## src/rtl/resp_check_timer.sv

```systemverilog
// Idle-cycle counter: counts enabled cycles since the last clear, flags LIMIT idle cycles.
module resp_check_timer #(
  parameter int LIMIT = 16
) (
  input  logic clk,
  input  logic rst_n,
  input  logic clr_i,
  input  logic en_i,
  output logic expire_o
);

  localparam int CW = ($clog2(LIMIT) < 1) ? 1 : $clog2(LIMIT);

  logic [CW-1:0] cnt_q, cnt_d;

  assign expire_o = en_i && !clr_i && (cnt_q == CW'(LIMIT - 1));

  // Hold at the limit once expired; the owner leaves RUN on that edge.
  always_comb begin
    cnt_d = cnt_q;
    if (clr_i) begin
      cnt_d = '0;
    end else if (en_i && !expire_o) begin
      cnt_d = cnt_q + CW'(1);
    end
  end

  always_ff @(posedge clk or negedge rst_n) begin
    if (!rst_n) begin
      cnt_q <= '0;
    end else begin
      cnt_q <= cnt_d;
    end
  end

endmodule

```

## config.mk

```make
export PLATFORM = asap7
export DESIGN_NAME = resp_check_timer
export DESIGN_NICKNAME = d
export VERILOG_FILES = /design/src/rtl/resp_check_timer.sv
export SDC_FILE = /design/constraint.sdc
export NUM_CORES = 1
export LEC_CHECK = 0
export ABC_CLOCK_PERIOD_IN_PS = 265
export BUFFER_PORTS_ARGS = -buffer_cell BUFx2_ASAP7_75t_R
export CORE_AREA = 3 3 7.1 7.3
export CORNER = BC
export CTS_CLUSTER_DIAMETER = 10
export CTS_CLUSTER_SIZE = 25
export DETAILED_ROUTE_END_ITERATION = 8
export DIE_AREA = 0 0 10.1 10.3
export PLACE_DENSITY = 0.45
export SLEW_MARGIN = 15
export SYNTH_ARGS = -nofsm -noshare
export SYNTH_HDL_FRONTEND = slang
export SYNTH_SLANG_ARGS = --single-unit
```

## constraint.sdc

```tcl
# times in ps, capacitances in fF
create_clock -name clk -period 265 [get_ports clk]
set_clock_uncertainty 5 [all_clocks]
set_input_delay 39.75 -clock clk [delete_from_list [all_inputs] [get_ports clk]]
set_output_delay 39.75 -clock clk [all_outputs]
set_load 1 [all_outputs]
```

==> metrics, run 1 <==
status=finished, final reports clean; syn_area_per_cell=0.1395 sq um; Filler cells=81; Placed Area=4.505 sq um; Fin Setup TNS=0 ps; vias after detailed routing=233; ant diodes=0; postcts setup bufs=0; Critical Path Source Type=register; Largest register FFs=4; Fmax=5043 MHz; wl on M2=17 um; DRT Pass-1 Iters=4; gr busiest metal=M5; vias in the first global route=266; Synthesis Warnings=1; Total Nets Final=39; Max VDD drop=2697 uV; M4 routed WL=0 um; I/O Pins=5; worst path cell trace=OR3x1 -> OR4x1 -> INVx2 -> BUFx2; Layout Utilization=0.2880; top cells by area, synth=DFFASRHQNx1 47%, AOI211x1 11%, INVx1 5.5%; DIE WIDTH=10.10 um; clock latency on the worst-skew pair=25 ps; max incr delay on CP=52 ps; Die Height=10.30 um; synthesized cell area=3.208 sq um; Starting Density=0.1956; final WL=64 um; CTS resizes=0; CTS Sinks=4; CTS tree=built; Synth top area share=0.4727; endpoints failing setup=0; GR Util M2=0.01006; M3 GRT Util=0.01504; Seq/Total Area, Yosys=0.4727; Final ANT Viol Nets=0; r2r setup slk=139 ps; Largest regs=cnt_q: 4 flops; critical path class=reg -> out; routability congestion estimate=0.4307; Tcrit/Tclk final=0.7483; Slew HR=0.8803; worst path bufs/invs=2; min cycle time layout=198.3 ps; crit path DAT=154 ps; power density relative to cell area=9731 nW/um^2; Clock transition at path regs=8 ps; Synth Instances=23; count of cell types in the netlist=14; routing usage on M4=0; Yosys top cell by area=DFFASRHQNx1; first-pass GRT wire length=99 um; DRC violations left=0; Root Driver=BUFx2; Core ar.=16.40 sq um; port bufs=4; Biggest register=cnt_q; share of cells above drive strength 1=0.3333; Hold-fix buffers, CTS=0; total grt overflow=0; Post-Layout Inst Area=4.724 sq um; H-tree Lvls=1; HP Class=in -> async; Seq cells post-synth=4; CTS buffer count=3; CP Capture Type=output port; Final Hold Vio Count=0; Critical Path RT=220 ps; vias per inst=3.698; largest net degree at the start of global routing=6; Clock Path Buffers=2; die area=104.0 sq um; DP Wirelength=57.50 um; Avg WL per Cell=1.016 um; Worst-Margin Slew=38.30 ps; Site Rows=15; GRT Total Usage=0.008168; 1st-iter DRT viols=6; CP max-delay cell=DFFASRHQNx1; Critical Path Fanout Max=4; Leakage=1.574 nW; count of final max-slew check failures=0; Final Power=0.04597 mW; Area growth syn-to-layout=47.25%; CP delay by family, top=simple AND/OR/NAND/NOR gates; Max Cap Viol=0; DR WL M3=39 um; RSZ-0062 raised after global routing=false
[cell type report]
cell class              instances  area (sq um)  share of cell area
flip-flops and latches          4         1.516              0.3210
well taps                      30        0.8748              0.1852
tie cells                       4        0.1750             0.03704
multi-input cells              12         1.356              0.2870
inverters                       6        0.2916             0.06173
clock buffers                   3        0.2187             0.04630
repair buffers                  4        0.2916             0.06173
[where the power goes]
group / switching (mW) / internal [mW] / total [mW] / leakage (nW)
Combinational: 0.00352 / 0.00228 / 0.00580 / 1.03
Clock: 0.00873 / 0.0149 / 0.0236 / 0.130
Sequential: 0.00130 / 0.0152 / 0.0166 / 0.415
Total: 0.0136 / 0.0324 / 0.0460 / 1.57
[cell families (layout without fill, tap and decap cells)]
group / count (synthesis) / count (layout) / synth area share
DFF: 4 / 4 / 0.4727
buffers and inverters: 6 / 13 / 0.09091
other: 1 / 4 / 0.01364
and+or+nand+nor: 7 / 7 / 0.2136
AOI/OAI and AO/OA: 5 / 5 / 0.2091
[worst reg2reg max path, stage delays in order, from the launching register on]
cell and delay, ps:
DFFASRHQNx1 52, OR3x1 29, AND3x1 15, AOI211x1 11
[Yosys cell counts, drive strengths merged]
cell	instances
AND3	1
AND5	1
AO21	1
AOI21	1
AOI211	2
DFFASRHQN	4
INV	6
NOR2	1
OA211	1
OR3	2
OR4	2
TIEHI	1
[layout by cell type (no fill, tap or decap)]
cell type | Yosys | final
BUFx2 | 0 | 7
INVx1 | 4 | 4
DFFASRHQNx1 | 4 | 4
TIEHIx1 | 1 | 4
INVx2 | 2 | 2
OR3x1 | 2 | 2
AOI211x1 | 2 | 2
OR4x1 | 1 | 1
OR4x2 | 1 | 1
AOI21x1 | 1 | 1
AND5x1 | 1 | 1
NOR2x1 | 1 | 1
AO21x1 | 1 | 1
OA211x2 | 1 | 1
AND3x1 | 1 | 1
[per-layer routing]
layer	share of wire	vias up
M1	-	96
M2	0.27	127
M3	0.61	5
M4	0	5
M5	0.094	0
M6	0	0
M7	0	-
[through the flow]
step	std cells	worst slack (ps)	hold WS [ps]
final	63	66.71	3.892
after global routing	63	62.37	3.771
after CTS	63	65.75	3.896
after detailed placement	60	93.12	32.57
after global placement	60	92.86	31.94
after floorplan	26	110.5	17.85
[final timing paths]
check                         start       end  cells after the start
min in group clk              clr_i  cnt_q[3]                      2
max in group asynchronous     rst_n  cnt_q[2]                      1
hold reg to reg            cnt_q[3]  cnt_q[3]                      1
setup / recovery           cnt_q[3]  expire_o                      4
setup reg to reg           cnt_q[3]  cnt_q[0]                      3
hold / removal                rst_n  cnt_q[0]                      1
No activity file was read; power rests on OpenSTA's default activity.
==> run 2: changes to the inputs <==
Settings changed: ABC_CLOCK_PERIOD_IN_PS 265 to 160, PLACE_DENSITY 0.45 to 0.46.
Clock period 265 ps to 160 ps, I/O delays scaled along.
==> metrics, run 2 (synthesis gave the netlist of run 1 again) <==
Leakage=2.285 nW (was 1.574 nW); Tcrit/Tclk final=1.052; RSZ-0062 raised after global routing=true (was false); Worst-Margin Slew=36.33 ps (was 38.30 ps); Clock Path Buffers=2 (unchanged); DRC violations left=0 (unchanged); register area=1.516 sq um (unchanged); post-route insts no fill=69 (was 63); r2r setup slk=39 ps (was 139 ps); total grt overflow=0 (unchanged); Placed Area=4.768 sq um (was 4.505 sq um); worst path bufs/invs=2 (unchanged); die area=104.0 sq um (unchanged); Biggest register=cnt_q (unchanged); Starting Density=0.1956 (unchanged); worst path cell trace=OR3x1 -> OR4x1 -> INVx2 -> BUFx3 (was OR3x1 -> OR4x1 -> INVx2 -> BUFx2); H-tree Lvls=1 (unchanged); count of final max-slew check failures=0 (unchanged); CP Capture Type=output port (unchanged); 1st-iter DRT viols=1 (was 6); clock latency on the worst-skew pair=25 ps (about the same); final worst-path setup slack=-8.324 ps (was 66.71 ps); Clock transition at path regs=7 ps (was 8 ps); CTS tree=built (unchanged); GRT Total Usage=0.008695 (was 0.008168); Largest register FFs=4 (unchanged); port bufs=4 (unchanged); CTS Sinks=4 (unchanged); DP Wirelength=57.60 um (was 57.50 um); final WL=66 um (was 64 um); violated checks=negative setup slack; first-pass GRT wire length=108 um (was 99 um); Critical Path RT=131 ps (was 220 ps); Avg WL per Cell=0.9565 um (was 1.016 um); power density relative to cell area=14790 nW/um^2 (was 9731 nW/um^2); Post-Layout Inst Area=5.234 sq um (was 4.724 sq um); Max VDD drop=3279 uV (was 2697 uV); critical path class=reg -> out (unchanged); status=finished, violations left (was finished, final reports clean); endpoints failing setup=1 (was 0); routability congestion estimate=0.4443 (was 0.4307); Fmax=5941 MHz; Reg power frac=0.348 (was 0.360); Die Height=10.30 um (unchanged); most frequent cells in the layout=8 x BUFx2, 5 x BUFx3, 4 x INVx1, 4 x DFFASRHQNx1, 4 x TIEHIx1 (was 7 x BUFx2, 4 x INVx1, 4 x DFFASRHQNx1, 4 x TIEHIx1); Inst Count DP=63 (was 60); area of the multi-input gates=1.356 sq um (unchanged); DIE WIDTH=10.10 um (unchanged); vias in the first global route=269 (was 266); Root Driver=BUFx2 (unchanged); Core ar.=16.40 sq um (unchanged); share of cells above drive strength 1=0.4359 (was 0.3333); DRT Pass-1 Iters=2 (was 4); max incr delay on CP=42 ps (was 52 ps); Critical Path Source Type=register (unchanged); Final ANT Viol Nets=0 (unchanged); Sw Share=0.2842 (was 0.2949); Filler cells=85 (was 81); P_int=0.05542 mW (was 0.03241 mW); CP delay by family, top=simple AND/OR/NAND/NOR gates (unchanged); combinational group share of total power=0.158 (was 0.126); crit path DAT=139 ps (was 154 ps); Worst Hold Slack=5.295 ps (was 3.892 ps); Fin Setup TNS=-8.324 ps (was 0 ps); min cycle time layout=168.3 ps; HP Class=in -> reg (was in -> async); NetSw=0.02200 mW (was 0.01356 mW); Max Cap Viol=0 (unchanged); I/O Pins=5 (unchanged); Clk pwr share=0.494 (was 0.514); Area growth syn-to-layout=63.16% (was 47.25%); vias per inst=3.826 (was 3.698); Critical Path Fanout Max=2 (was 4); Total Nets Final=45 (was 39); commonest non-fill, non-tap cell in the layout=BUFx2 (unchanged); Final Hold Vio Count=0 (unchanged); Final Power=0.07742 mW (was 0.04597 mW); Largest regs=cnt_q: 4 flops (unchanged); hold depth=2; CTS buffer count=3 (unchanged); largest net degree at the start of global routing=6 (unchanged); CP Depth=4 (unchanged); CP max-delay cell=DFFASRHQNx1 (unchanged); Worst R2R Path Depth=3 (unchanged); vias after detailed routing=264 (was 233); Site Rows=15 (unchanged); ant diodes=0 (unchanged); Slew HR=0.8865 (was 0.8803)
## run 2: path summary, 6_finish.rpt
kind	start	endpoint
setup / recovery	cnt_q[1]	expire_o
hold / removal	clr_i	cnt_q[3]
setup reg to reg	cnt_q[0]	cnt_q[2]
hold reg to reg	cnt_q[0]	cnt_q[0]
max in group asynchronous	rst_n	cnt_q[2]
min in group asynchronous	rst_n	cnt_q[0]
## run 2: layout make-up
cell class | count | area share
Sequential cell | 4 | 0.2897
Multi-Input combinational cell | 12 | 0.2591
Tap cell | 30 | 0.1671
Timing Repair Buffer | 10 | 0.1532
Inverter | 6 | 0.05571
Clock buffer | 3 | 0.04178
Tie cell | 4 | 0.03343
## run 2: routing by layer
layer | vias up | global-route usage | wire length [um]
M3 | 8 | 0.01390 | 31
M4 | 7 | 0.003536 | 1
M1 | 108 | - | -
M6 | 0 | 0 | 0
M5 | 0 | 0.01444 | 13
M2 | 141 | 0.01207 | 18
M7 | - | 0 | 0
## run 2: through the flow
stage / utilization / setup WS (ps)
final: 0.3191 / -8.324
after global routing: 0.3191 / -12.25
after CTS: 0.3093 / -9.232
after detailed placement: 0.2907 / 16.54
after global placement: 0.2907 / 16.74
after floorplan: - / 21.24
## run 2: power groups by stage
stage                     Clock (mW)  Combinational [mW]  Sequential [mW]
after CTS                     0.0385              0.0118           0.0270
after global placement             0              0.0111           0.0272
after detailed placement           0              0.0112           0.0273
after floorplan                    0             0.00558           0.0274
after global routing          0.0412              0.0130           0.0270
final                         0.0383              0.0122           0.0269
## run 2: repair_timing
action,in CTS,in global routing
hold endpoints to repair,4,4
setup buffers,0,1
setup endpoints to repair,1,1
hold buffers,1,1
pin swaps,2,0
gates resized for setup,1,0
==> run 3: changes to the inputs <==
Settings changed: ABC_AREA from default to 1, CAP_MARGIN from default to 0, PLACE_DENSITY 0.46 to 0.51.
==> metrics, run 3 <==
status=finished, final reports clean (was finished, violations left); Max VDD drop=2112 uV (was 3279 uV); first-pass GRT wire length=112 um (was 108 um); routability congestion estimate=0.4383 (was 0.4443); Site Rows=15 (unchanged); Core ar.=16.40 sq um (unchanged); count of final max-slew check failures=0 (unchanged); 1st-iter DRT viols=6 (was 1); Largest register FFs=4 (unchanged); gr busiest metal=M2 (was M5); Final ANT Viol Nets=0 (unchanged); H-tree Lvls=1 (unchanged); Worst R2R Path Depth=5 (was 3); GR Util M2=0.01846 (was 0.01207); r2r setup slk=33 ps (was 39 ps); vias per inst=3.493 (was 3.826); count of cell types in the netlist=14 (unchanged); critical path class=reg -> out (unchanged); Largest regs=cnt_q: 4 flops (unchanged); CTS buffer count=3 (unchanged); Synth top cells by count=4 x DFFASRHQNx1, 4 x INVx1, 3 x AOI21x1, 3 x NOR2x2, 3 x NOR3x1 (was 4 x DFFASRHQNx1, 4 x INVx1, 2 x AOI211x1, 2 x INVx2, 2 x OR3x1); DRC violations left=0 (unchanged); Seq cells post-synth=4 (unchanged); routing usage on M4=0.008251 (was 0.003536); M3 GRT Util=0.01163 (was 0.01390); clock latency on the worst-skew pair=25 ps (about the same); Synthesis Warnings=1 (unchanged); Slew HR=0.9075 (was 0.8865); dpl ws=19.64 ps (was 16.54 ps); Post-Layout Inst Area=6.007 sq um (was 5.234 sq um); Fmax=6549 MHz (was 5941 MHz); Max Cap Viol=0 (unchanged); Post-synth top flop=DFFASRHQNx1 (unchanged); Starting Density=0.2436 (was 0.1956); final WL=63 um (was 66 um); Biggest register=cnt_q (unchanged); ant diodes=0 (unchanged); Total Nets Final=49 (was 45); Final Hold Vio Count=0 (unchanged); Avg WL per Cell=0.8630 um (was 0.9565 um); Worst-Margin Slew=29.60 ps (was 36.33 ps); Critical Path Source Type=register (unchanged); Worst Setup EP=expire_o (unchanged); Clock transition at path regs=7 ps (about the same); Clock Path Buffers=2 (unchanged); DIE WIDTH=10.10 um (unchanged); I/O Pins=5 (unchanged); Tcrit/Tclk final=0.9543 (was 1.052); CP Capture Type=output port (unchanged); Placed Area=5.380 sq um (was 4.768 sq um); Synth top area share=0.3796 (was 0.4727); Leakage=2.453 nW (was 2.285 nW); final worst-path setup slack=7.304 ps (was -8.324 ps); RSZ-0062 raised after global routing=false (was true); GRT Total Usage=0.009157 (was 0.008695); endpoints failing setup=0 (was 1); Synth Instances=27 (was 23); vias after detailed routing=255 (was 264); Critical R2R Capture=cnt_q[1] (was cnt_q[2]); CTS tree=built (unchanged); top cells by area, synth=DFFASRHQNx1 38%, NOR3x1 12%, NOR2x2 11% (was DFFASRHQNx1 47%, AOI211x1 11%, INVx1 5.5%); DP Wirelength=59.10 um (was 57.60 um); Yosys top cell by area=DFFASRHQNx1 (unchanged); most frequent cells in the layout=9 x BUFx2, 4 x INVx1, 4 x DFFASRHQNx1, 4 x TIEHIx1, 4 x BUFx3 (was 8 x BUFx2, 5 x BUFx3, 4 x INVx1, 4 x DFFASRHQNx1, 4 x TIEHIx1); Area growth syn-to-layout=50.36% (was 63.16%); Worst Hold Slack=4.837 ps (was 5.295 ps); Critical Path Fanout Max=3 (was 2); share of cells above drive strength 1=0.4651 (was 0.4359); DRT Pass-1 Iters=2 (unchanged); HP Class=in -> reg (unchanged); Crit Reg-Reg Startpoint=cnt_q[0] (unchanged); Seq/Total Area, Yosys=0.3796 (was 0.4727); power density relative to cell area=14000 nW/um^2 (was 14790 nW/um^2); Die Height=10.30 um (unchanged); port bufs=4 (unchanged); CTS resizes=0 (was 1); Final Power=0.08411 mW (was 0.07742 mW); crit path DAT=124 ps (was 139 ps); synthesized cell area=3.995 sq um (was 3.208 sq um); total grt overflow=0 (unchanged); die area=104.0 sq um (unchanged); vias in the first global route=283 (was 269); Critical Path RT=131 ps (about the same); min cycle time layout=152.7 ps (was 168.3 ps); syn_area_per_cell=0.1480 sq um (was 0.1395 sq um); Fin Setup TNS=0 ps (was -8.324 ps); Root Driver=BUFx2 (unchanged); largest net degree at the start of global routing=6 (unchanged); CTS Sinks=4 (unchanged); commonest non-fill, non-tap cell in the layout=BUFx2 (unchanged); crit path from=cnt_q[2] (was cnt_q[1]); Synth async-reset ratio=1.000 (unchanged)
run 3: cells by family (layout without fill, tap and decap cells):
family,after synthesis,count (layout),share of synthesized area
and+or+nand+nor,10,10,0.3723
buffers and inverters,6,19,0.07299
other,1,4,0.01095
DFF,4,4,0.3796
AOI/OAI and AO/OA,6,6,0.1642
run 3: report_power, final:
group          internal [mW]  leakage, nW  switching, mW
combinational        0.00763         1.91         0.0108
clock                 0.0246        0.130         0.0141
sequential            0.0253        0.415        0.00165
total                 0.0575         2.45         0.0266
run 3: what timing repair did:
item                                    CTS  global route
endpoints found under the setup margin    1             1
endpoints found under the hold margin     4             0
hold buffers                              2             0
setup buffers                             2             1
run 3: layout make-up:
| cell class | count | area [sq um] |
|---|---|---|
| Tap cell | 30 | 0.8748 |
| Timing Repair Buffer | 10 | 0.7873 |
| Sequential cell | 4 | 1.516 |
| Multi-Input combinational cell | 16 | 2.143 |
| Inverter | 6 | 0.2916 |
| Fill cell | 98 | 10.40 |
| Tie cell | 4 | 0.1750 |
| Clock buffer | 3 | 0.2187 |
run 3: through the flow:
step	util	instances
3_3_place_gp	0.3280	65
5_1_grt	0.3662	73
3_5_place_dp	0.3280	65
2_1_floorplan	-	30
6_report	0.3662	73
4_1_cts	0.3609	72
run 3: worst min path at each step:
| stage | startpoint | endpoint | depth (start not counted) |
|---|---|---|---|
| 2_1_floorplan | rst_n | cnt_q[0] | 0 |
| 3_3_place_gp | rst_n | cnt_q[1] | 1 |
| 3_5_place_dp | rst_n | cnt_q[1] | 1 |
| 4_1_cts | clr_i | cnt_q[3] | 2 |
| 5_1_grt | clr_i | cnt_q[3] | 2 |
| 6_report | clr_i | cnt_q[3] | 2 |
run 3: metal layers:
metal  vias up  routed length (um)  part of all wire
M7           -                   0                 0
M6           0                   0                 0
M5           0                   6             0.095
M4           2                   4             0.063
M3           7                  25              0.40
M2         133                  27              0.43
M1         113                   -                 -
run 3: worst max-delay path: stages, from the launching register on:
cell and delay [ps]:
DFFASRHQNx1 43, NOR2x1 18, AND4x1 24, BUFx2 14
